[src/rtl/decimal_key_bcd_encoder_pkg.sv]
// ============================================================================
// Module      : decimal_key_bcd_encoder_pkg
// Description : Shared types, widths and digit helpers for the key encoder.
// Revision    : 1.0 - initial release
// ============================================================================
`default_nettype none

package decimal_key_bcd_encoder_pkg;

    localparam int BCD_W    = 4;
    localparam int NUM_KEYS = 10;
    localparam int CNT_W    = 8;

    typedef enum logic [1:0] {
        ST_IDLE     = 2'd0,
        ST_DEBOUNCE = 2'd1,
        ST_EMIT     = 2'd2,
        ST_RELEASE  = 2'd3
    } state_t;

    // Lowest pressed key wins when several lines are active.
    function automatic logic [BCD_W-1:0] lowest_key(input logic [NUM_KEYS-1:0] pat);
        logic [BCD_W-1:0] w_idx;
        w_idx = '0;
        for (int i = NUM_KEYS - 1; i >= 0; i--) begin
            if (pat[i]) begin
                w_idx = BCD_W'(i);
            end
        end
        return w_idx;
    endfunction

    function automatic logic multi_set(input logic [NUM_KEYS-1:0] pat);
        return (pat & (pat - NUM_KEYS'(1))) != '0;
    endfunction

endpackage

`default_nettype wire

[src/rtl/decimal_key_bcd_encoder_if.sv]
// ============================================================================
// Module      : decimal_key_bcd_encoder_if
// Description : Valid/ready digit output channel of the key encoder.
// Revision    : 1.0 - initial release
// ============================================================================
`default_nettype none

interface decimal_key_bcd_encoder_if;
    import decimal_key_bcd_encoder_pkg::*;

    logic [BCD_W-1:0] bcd_out;
    logic             out_valid;
    logic             multi_err;
    logic             out_ready;

    modport master (
        output bcd_out,
        output out_valid,
        output multi_err,
        input  out_ready
    );

    modport slave (
        input  bcd_out,
        input  out_valid,
        input  multi_err,
        output out_ready
    );

endinterface

`default_nettype wire

[src/rtl/sync_2ff.sv]
// ============================================================================
// Module      : sync_2ff
// Description : Two-stage synchronizer, both stages cleared by async reset.
// Revision    : 1.0 - initial release
// ============================================================================
`default_nettype none

module sync_2ff #(
    parameter int WIDTH = 1
) (
    input  wire logic             clk,
    input  wire logic             rst,
    input  wire logic [WIDTH-1:0] i_d,
    output logic      [WIDTH-1:0] o_q
);

    logic [WIDTH-1:0] r_meta;
    logic [WIDTH-1:0] r_sync;

    always_ff @(posedge clk or posedge rst) begin
        if (rst) begin
            r_meta <= '0;
            r_sync <= '0;
        end else begin
            r_meta <= i_d;
            r_sync <= r_meta;
        end
    end

    assign o_q = r_sync;

endmodule

`default_nettype wire

[src/rtl/decimal_key_bcd_encoder.sv]
// ============================================================================
// Module      : decimal_key_bcd_encoder
// Description : Debounced decimal keypad to BCD encoder, one digit per press.
// Revision    : 1.0 - initial release
// ============================================================================
`default_nettype none

module decimal_key_bcd_encoder
    import decimal_key_bcd_encoder_pkg::*;
#(
    parameter int DEBOUNCE_CYCLES = 4
) (
    input  wire logic                clk,
    input  wire logic                rst,
    input  wire logic [NUM_KEYS-1:0] key_in,
    decimal_key_bcd_encoder_if.master out_if
);

    localparam logic [CNT_W-1:0] c_debounce    = CNT_W'(DEBOUNCE_CYCLES);
    localparam logic [CNT_W-1:0] c_debounce_m1 = CNT_W'(DEBOUNCE_CYCLES - 1);
    localparam logic [CNT_W-1:0] c_cnt_max     = '1;

    logic [NUM_KEYS-1:0] w_sk;
    state_t              r_state;
    logic [CNT_W-1:0]    r_count;
    logic [NUM_KEYS-1:0] r_pat;
    logic [BCD_W-1:0]    r_bcd;
    logic                r_valid;
    logic                r_multi;

    sync_2ff #(
        .WIDTH (NUM_KEYS)
    ) u_sync (
        .clk (clk),
        .rst (rst),
        .i_d (key_in),
        .o_q (w_sk)
    );

    always_ff @(posedge clk or posedge rst) begin
        if (rst) begin
            r_state <= ST_IDLE;
            r_count <= '0;
            r_pat   <= '0;
            r_bcd   <= '0;
            r_valid <= 1'b0;
            r_multi <= 1'b0;
        end else begin
            case (r_state)
                ST_IDLE: begin
                    if (w_sk != '0) begin
                        r_pat   <= w_sk;
                        r_count <= CNT_W'(1);
                        r_state <= ST_DEBOUNCE;
                    end
                end
                ST_DEBOUNCE: begin
                    if (w_sk == '0) begin
                        r_count <= '0;
                        r_state <= ST_IDLE;
                    end else if (w_sk != r_pat) begin
                        r_pat   <= w_sk;
                        r_count <= CNT_W'(1);
                    end else if (r_count >= c_debounce) begin
                        // Digit fields are frozen here and held until the next press.
                        r_bcd   <= lowest_key(r_pat);
                        r_multi <= multi_set(r_pat);
                        r_valid <= 1'b1;
                        r_count <= '0;
                        r_state <= ST_EMIT;
                    end else if (r_count != c_cnt_max) begin
                        r_count <= r_count + CNT_W'(1);
                    end
                end
                ST_EMIT: begin
                    if (r_valid && out_if.out_ready) begin
                        r_valid <= 1'b0;
                        r_count <= '0;
                        r_state <= ST_RELEASE;
                    end
                end
                ST_RELEASE: begin
                    // Any key activity restarts the release window.
                    if (w_sk != '0) begin
                        r_count <= '0;
                    end else if (r_count >= c_debounce_m1) begin
                        r_count <= '0;
                        r_state <= ST_IDLE;
                    end else if (r_count != c_cnt_max) begin
                        r_count <= r_count + CNT_W'(1);
                    end
                end
                default: begin
                    r_state <= ST_IDLE;
                end
            endcase
        end
    end

    assign out_if.bcd_out   = r_bcd;
    assign out_if.out_valid = r_valid;
    assign out_if.multi_err = r_multi;

endmodule

`default_nettype wire

[src/flat_wrapper.sv]
// flat-port wrapper written by rule: the top's interface ports become plain ports
module decimal_key_bcd_encoder_flat import decimal_key_bcd_encoder_pkg::*;
#(
    parameter int DEBOUNCE_CYCLES = 4
)
  (clk, rst, key_in, out_if_bcd_out, out_if_out_valid, out_if_multi_err, out_if_out_ready);
  decimal_key_bcd_encoder_if out_if_i ();
  input  wire logic clk;
  input  wire logic rst;
  input  wire logic [NUM_KEYS-1:0] key_in;
  output wire logic [$bits(out_if_i.bcd_out)-1:0] out_if_bcd_out;
  output wire logic [$bits(out_if_i.out_valid)-1:0] out_if_out_valid;
  output wire logic [$bits(out_if_i.multi_err)-1:0] out_if_multi_err;
  input wire logic [$bits(out_if_i.out_ready)-1:0] out_if_out_ready;
  assign out_if_bcd_out = out_if_i.bcd_out;
  assign out_if_out_valid = out_if_i.out_valid;
  assign out_if_multi_err = out_if_i.multi_err;
  assign out_if_i.out_ready = out_if_out_ready;
  decimal_key_bcd_encoder #(.DEBOUNCE_CYCLES(DEBOUNCE_CYCLES)) u_core (.clk(clk), .rst(rst), .key_in(key_in), .out_if(out_if_i));
endmodule
[config.mk]
export PLATFORM = asap7
export DESIGN_NAME = decimal_key_bcd_encoder_flat
export DESIGN_NICKNAME = d
export VERILOG_FILES = /design/src/rtl/decimal_key_bcd_encoder_pkg.sv /design/src/rtl/decimal_key_bcd_encoder_if.sv /design/src/rtl/sync_2ff.sv /design/src/rtl/decimal_key_bcd_encoder.sv /design/src/flat_wrapper.sv
export SDC_FILE = /design/constraint.sdc
export NUM_CORES = 1
export LEC_CHECK = 0
export ABC_AREA = 0
export BUFFER_PORTS_ARGS = -buffer_cell BUFx2_ASAP7_75t_R
export CAP_MARGIN = 20
export CORE_MARGIN = 2.5
export CORE_UTILIZATION = 35
export CORNER = WC
export CTS_CLUSTER_DIAMETER = 5
export DETAILED_ROUTE_END_ITERATION = 8
export HOLD_SLACK_MARGIN = 5.0
export PLACE_DENSITY = 0.57
export SETUP_SLACK_MARGIN = 20.0
export SLEW_MARGIN = 20
export SYNTH_ARGS = -nofsm -noshare
export SYNTH_HDL_FRONTEND = slang
export SYNTH_SLANG_ARGS = --single-unit
[constraint.sdc]
# times in ps, capacitances in fF
create_clock -name clk -period 970 [get_ports clk]
set_input_delay 194 -clock clk [delete_from_list [all_inputs] [get_ports clk]]
set_output_delay 194 -clock clk [all_outputs]
set_load 10 [all_outputs]
==> results of run 1 <==
## metrics by stage
stage	std cells	utilization, %	power [uW]
floorplan	226	-	40.3
global placement	301	41.5	41.1
detailed placement	303	42.0	41.5
CTS	311	42.8	60.4
global route	311	42.8	62.1
finish	311	42.8	59.5
## sequential cells by signal, indices dropped and copies added, names as in the netlist
| register | count |
|---|---|
| u_core.r_pat | 10 |
| u_core.out_if.out_valid | 1 |
| u_core.r_state | 2 |
| u_core.out_if.bcd_out | 4 |
| u_core.u_sync.o_q | 10 |
| u_core.r_count | 3 |
| u_core.u_sync.r_meta | 10 |
| u_core.out_if.multi_err | 1 |
## power by group through the flow
stage	combinational (uW)	clock [uW]	sequential [uW]
after floorplan	7.82	0	32.5
after global placement	7.70	0	33.4
after detailed placement	8.12	0	33.4
after CTS	8.13	19.8	32.5
after global routing	8.65	20.8	32.7
final	8.11	18.9	32.5
## logic make-up (layout without fill, tap and decap cells)
logic type	count (synthesis)	count (layout)	share of synthesized area [%]
AO/OA/AOI/OAI	39	39	16.0
XOR/XNOR	10	10	5.49
adder cells (fa/ha/maj)	2	2	0.883
buffers and inverters	40	59	7.90
flip-flops	41	41	52.3
other	1	41	0.147
AND/OR/NAND/NOR	53	53	17.3
## cell usage in the layout, fill, tap and decap left out, types with 2 or more instances in the layout
| cell type | n |
|---|---|
| AO21x1 | 6 |
| AO32x1 | 3 |
| AND2x2 | 8 |
| OR2x2 | 4 |
| AND3x1 | 13 |
| XNOR2x2 | 2 |
| DFFASRHQNx1 | 41 |
| AOI21x1 | 11 |
| OR4x1 | 2 |
| TIEHIx1 | 41 |
| NOR3x1 | 2 |
| OR4x2 | 3 |
| XOR2x1 | 2 |
| OAI21x1 | 2 |
| OA211x2 | 2 |
| BUFx2 | 25 |
| XOR2x2 | 6 |
| AND4x1 | 4 |
| OR3x1 | 3 |
| OA21x2 | 8 |
| INVx1 | 29 |
| NAND2x1 | 5 |
| OA31x2 | 2 |
| BUFx10 | 2 |
| NOR2x1 | 5 |
| AO31x2 | 2 |
| MAJx2 | 2 |
## final cells by class
cell class / count / area, sq um / share of cell area [%]
Sequential cell: 41 / 15.5 / 44.7
Multi-Input combinational cell: 104 / 11.8 / 33.9
Tap cell: 66 / 1.92 / 5.53
Timing Repair Buffer: 21 / 1.79 / 5.16
Tie cell: 41 / 1.79 / 5.16
Inverter: 30 / 1.33 / 3.81
Clock buffer: 6 / 0.437 / 1.26
Clock inverter: 2 / 0.175 / 0.503
## per-layer routing
metal | part of all wire (%) | global-route usage [%]
M2 | 43 | 6.96
M3 | 45 | 5.21
M4 | 10 | 1.75
M5 | 1.1 | 0.567
M6 | 0 | 0
M7 | 0 | 0
## path summary, 6_finish.rpt
path | startpoint | end | slack (ps) | cells past startpoint
min in group asynchronous | rst | u_core.u_sync.r_meta[5] | 101 | 2
worst max register to register | u_core.r_pat[3] | u_core.out_if.bcd_out[1] | 482 | 5
worst min register to register | u_core.u_sync.r_meta[8] | u_core.u_sync.o_q[8] | 60 | 1
max in group asynchronous | rst | u_core.r_pat[2] | 741 | 4
worst max-delay path | u_core.r_pat[3] | u_core.out_if.bcd_out[1] | 482 | 5
worst min-delay path | u_core.u_sync.r_meta[8] | u_core.u_sync.o_q[8] | 60 | 1
## worst reg2reg max path: cells and delay by family (launching register included)
family | cells | stage delay (ps)
AND/OR/NAND/NOR | 3 | 252
XOR/XNOR | 1 | 57
AO/OA/AOI/OAI | 1 | 15
flip-flops | 1 | 143
==> results.yml, run 1 <==
drt:
  drtIter0Drc: 54
  route.detailed.drc: 0
  dr_wl_m4_microns: 47
  dr_wl_m3_microns: 208
  drtAntennaViolNets: 0
  vias: 1694
  first_pass_iters: 3
  drt-m2-wl_microns: 197
  vias_per_cell: 5.45
  drt-total-wl_microns: 458
  wl_per_cell_microns: 1.47
synth:
  synthFlopType: "DFFASRHQNx1"
  synth.distinct_cells: 35
  synth_area_per_cell_sq_um: 0.160
  yosysMostFrequentCell: "DFFASRHQNx1"
  yosysWarnings: 1
  synth_seq_cells: 41
  async_flop_share_pct: 100
  synthesis.area_sq_um: 29.7
  synth_area_leaders: "DFFASRHQNx1, INVx1, AOI21x1"
  yosysTopAreaCellShare_pct: 52.3
  syn_inst: 186
  synth_common_cells: "DFFASRHQNx1, INVx1, AND3x1, AOI21x1"
  yosys.area.top_type: "DFFASRHQNx1"
  yosysSeqAreaShare_pct: 52.3
power:
  seqPwrFrac_pct: 54.5
  p_leak_uw: 0.316
  power_density_nw_per_um2: 1710
  ir_drop_uv: 498
  p_switching_uw: 18.9
  swShare_pct: 31.8
  clock_power_share_pct: 31.8
  intPower_uw: 40.3
  share_comb_of_total_power_pct: 13.6
placement:
  hpwl_microns: 368
  dpl_worst_slack_ps: 484
  place.gp.congestion: 0.551
  place_area_sq_um: 34.2
  io_buffers: 18
setup_path:
  crit_fanout: 7
  cp.required_ps: 1029
  cp-end-kind: "register"
  start_kind: "register"
  cp.arrival_ps: 547
  max_stage_delay_ps: 143
  cp_top_family: "simple AND/OR/NAND/NOR gates"
  critPathSlowestCell: "DFFASRHQNx1"
  worst-path-buf-inv: 0
  cp_cell_sequence: "XOR2x1, OR4x1, OR4x2, OR5x1, OAI21x1"
  path_class: "reg2reg"
global_route:
  grt_pass1_wl_microns: 771
  overflow: 0
  grt_max_degree: 18
  grt_pass1_vias: 1578
  grtUsageTotal_pct: 2.95
finish:
  diodes: 0
  area_growth_pct: 17.0
  finalNetCount: 257
  drive_above_1_share_pct: 29.4
  design_area_sq_um: 34.8
  final.fill_count: 430
clock_network:
  root_buffer: "BUFx2"
  cts_made_buffers: 5
  clock-sinks: 41
  tritoncts: "done"
  ctsHoldBuffers: 0
  path_clk_slew_ps: 59
  cts_resized: 0
  cts.repair_timing.setup_buffer_count: 0
  clkLatencyLatePin_ps: 81
  cts_htree_levels: 2
  clk_path_buf_depth: 2
timing:
  worst_pin_slew_ps: 145
  finalClockSkew_ps: 8.16
  fin_crit_ps: 488
  final_max_slew_viol_count: 0
  hold_viol_final: 0
  layout_setup_ws_ps: 482
  maxSlewHeadroom_pct: 54.8
  fin_tns_setup_ps: 0
  max_freq_ghz: 2.05
  whs_ps: 59.9
  setup-violations-final: 0
  final.period_utilization_pct: 50.3
  rsz0062_at_grt: "false"
worst_hold_path:
  hold_path_class: "reg2reg"
die:
  rows: 33
  die_x_microns: 14.2
  coreArea_sq_um: 81.3
  die_y_microns: 14.2
  io_pins: 19
  start_util_pct: 36.6
  die-area_sq_um: 202
run_status:
  status: "finished, final reports clean"
flow_run:
  maxCapViolCount: 0
Power figures use the tool's default switching activity.
==> run 2: changes to the inputs <==
- ABC_AREA: 0 -> 1
- clock period: 970 -> 457 ps (I/O delays scaled with it)
==> run 2 against run 1 <==
  * Flip-flop and latch count unchanged
  * Sequential share of layout area down 6.2 points
  * First-iteration DRC count down 52%
  * Largest cell class unchanged
==> results.yml, run 2 <==
synth:
  synth_area_per_cell_sq_um: 0.149
  synthFlopType: "DFFASRHQNx1"
  synth.distinct_cells: 28
  synth_area_leaders: "DFFASRHQNx1, NAND2x1, OAI21x1"
  syn_inst: 218
  synthesis.area_sq_um: 32.4
  async_flop_share_pct: 100
  synth_common_cells: "INVx1, DFFASRHQNx1, NAND2x1, OAI21x1, NOR2x1"
  yosys.area.top_type: "DFFASRHQNx1"
  synth_seq_cells: 41
  yosysMostFrequentCell: "INVx1"
  yosysWarnings: 1
  yosysTopAreaCellShare_pct: 48.0
  yosysSeqAreaShare_pct: 48.0
flow_run:
  maxCapViolCount: 0
die:
  die_x_microns: 14.6
  die-area_sq_um: 214
  coreArea_sq_um: 87.7
  io_pins: 19
  rows: 34
  die_y_microns: 14.6
  start_util_pct: 36.9
timing:
  setup-violations-final: 0
  finalClockSkew_ps: 10.2
  final_max_slew_viol_count: 0
  rsz0062_at_grt: "false"
  whs_ps: 25.2
  maxSlewHeadroom_pct: 55.7
  max_freq_ghz: 2.39
  final.period_utilization_pct: 91.6
  hold_viol_final: 0
  worst_pin_slew_ps: 142
  fin_tns_setup_ps: 0
  fin_crit_ps: 418
setup_path:
  start_kind: "register"
  cp-end-kind: "register"
  cp.required_ps: 513
  cp.arrival_ps: 475
  worst-r2r-cell-count: 8
  crit_fanout: 5
  path_class: "reg2reg"
finish:
  finalNetCount: 326
  layout_commonest_cell: "BUFx2"
  final_util_pct: 46.0
  design_area_sq_um: 40.4
  final_cell_mix: "BUFx2, INVx1, DFFASRHQNx1, TIEHIx1, NAND2x1"
  drive_above_1_share_pct: 29.6
  area_growth_pct: 24.7
  diodes: 0
placement:
  io_buffers: 18
  hpwl_microns: 402
  place.gp.congestion: 0.520
  place_area_sq_um: 38.2
clock_network:
  clk_path_buf_depth: 2
  cts_made_buffers: 5
  tritoncts: "done"
  path_clk_slew_ps: 59
  cts_htree_levels: 2
  clkLatencyLatePin_ps: 84
  root_buffer: "BUFx2"
  clock-sinks: 41
global_route:
  overflow: 0
  grt_pass1_vias: 1830
  grt_max_degree: 22
  grtUsageTotal_pct: 3.10
  grt_pass1_wl_microns: 865
drt:
  wl_per_cell_microns: 1.33
  drt-total-wl_microns: 508
  drtIter0Drc: 26
  vias: 1947
  first_pass_iters: 2
  vias_per_cell: 5.10
  drtAntennaViolNets: 0
  route.detailed.drc: 0
worst_hold_path:
  hold_depth: 2
  hold_path_class: "in2reg"
power:
  p_leak_uw: 0.337
  power_density_nw_per_um2: 8250
  ir_drop_uv: 2730
run_status:
  status: "finished, final reports clean"
## run 2: where the power goes
group	total (uW)	switching [uW]	leakage, uW	internal (uW)
combinational	188	109	0.232	78.0
sequential	105	12.7	0.0965	91.9
clock	40.9	28.4	0.00849	12.5
## run 2: cells by family after synthesis
logic type                count (synthesis)  synth area share (%)
AOI/OAI and AO/OA                        42                  15.3
xor gates and xnor gates                 10                  5.00
buffers and inverters                    50                  7.65
DFF                                      41                  48.0
other                                     1                 0.135
and+or+nand+nor                          74                  24.0
## run 2: metal layers
metal | global-route usage [%] | wire length, microns
M6 | 0 | 0
M2 | 7.17 | 220
M5 | 0.695 | 7
M3 | 5.74 | 241
M4 | 1.51 | 39
M7 | 0 | 0
## run 2: final cells by class
cell class | instances | area [sq um]
clock inverter | 2 | 0.175
fill | 445 | 47.3
sequential | 41 | 15.5
clock buffer | 6 | 0.437
tie | 41 | 1.79
inverter | 47 | 2.08
tap | 68 | 1.98
timing repair buffer | 51 | 3.99
multi-input combinational | 126 | 14.4
## run 2: path summary, 6_finish.rpt
| kind | start | to | slack [ps] |
|---|---|---|---|
| max | u_core.u_sync.o_q[0] | u_core.out_if.bcd_out[1] | 39 |
| min | key_in[5] | u_core.u_sync.r_meta[5] | 25 |
| max reg2reg | u_core.u_sync.o_q[0] | u_core.out_if.bcd_out[1] | 39 |
| min reg2reg | u_core.u_sync.r_meta[2] | u_core.u_sync.o_q[2] | 59 |
| max in group asynchronous | rst | u_core.u_sync.o_q[8] | 292 |
| min in group asynchronous | rst | u_core.u_sync.r_meta[4] | 30 |
## run 2: timing repair
action                     CTS  global route
resized for setup            0             2
hold buffers                10             0
hold endpoints to repair    10             0
setup endpoints to repair    0            17
setup buffers                0             9
## run 2: worst max-delay path, stage by stage (launching register included)
cell	delay [ps]
DFFASRHQNx1	120
XOR2x2	61
NOR2x1	26
NAND3x2	40
BUFx6f	34
NOR3x2	26
NAND2x2	43
NAND2x1	22
NAND2x1	18
## run 2: per-stage QoR
| stage | instances | setup WS [ps] | total power, uW |
|---|---|---|---|
| 6_report | 382 | 38.6 | 333 |
| 5_1_grt | 382 | 19.4 | 350 |
| 4_1_cts | 373 | 22.2 | 332 |
| 3_5_place_dp | 355 | 31.0 | 291 |
| 3_3_place_gp | 355 | 30.1 | 289 |
| 2_1_floorplan | 258 | 42.4 | 266 |
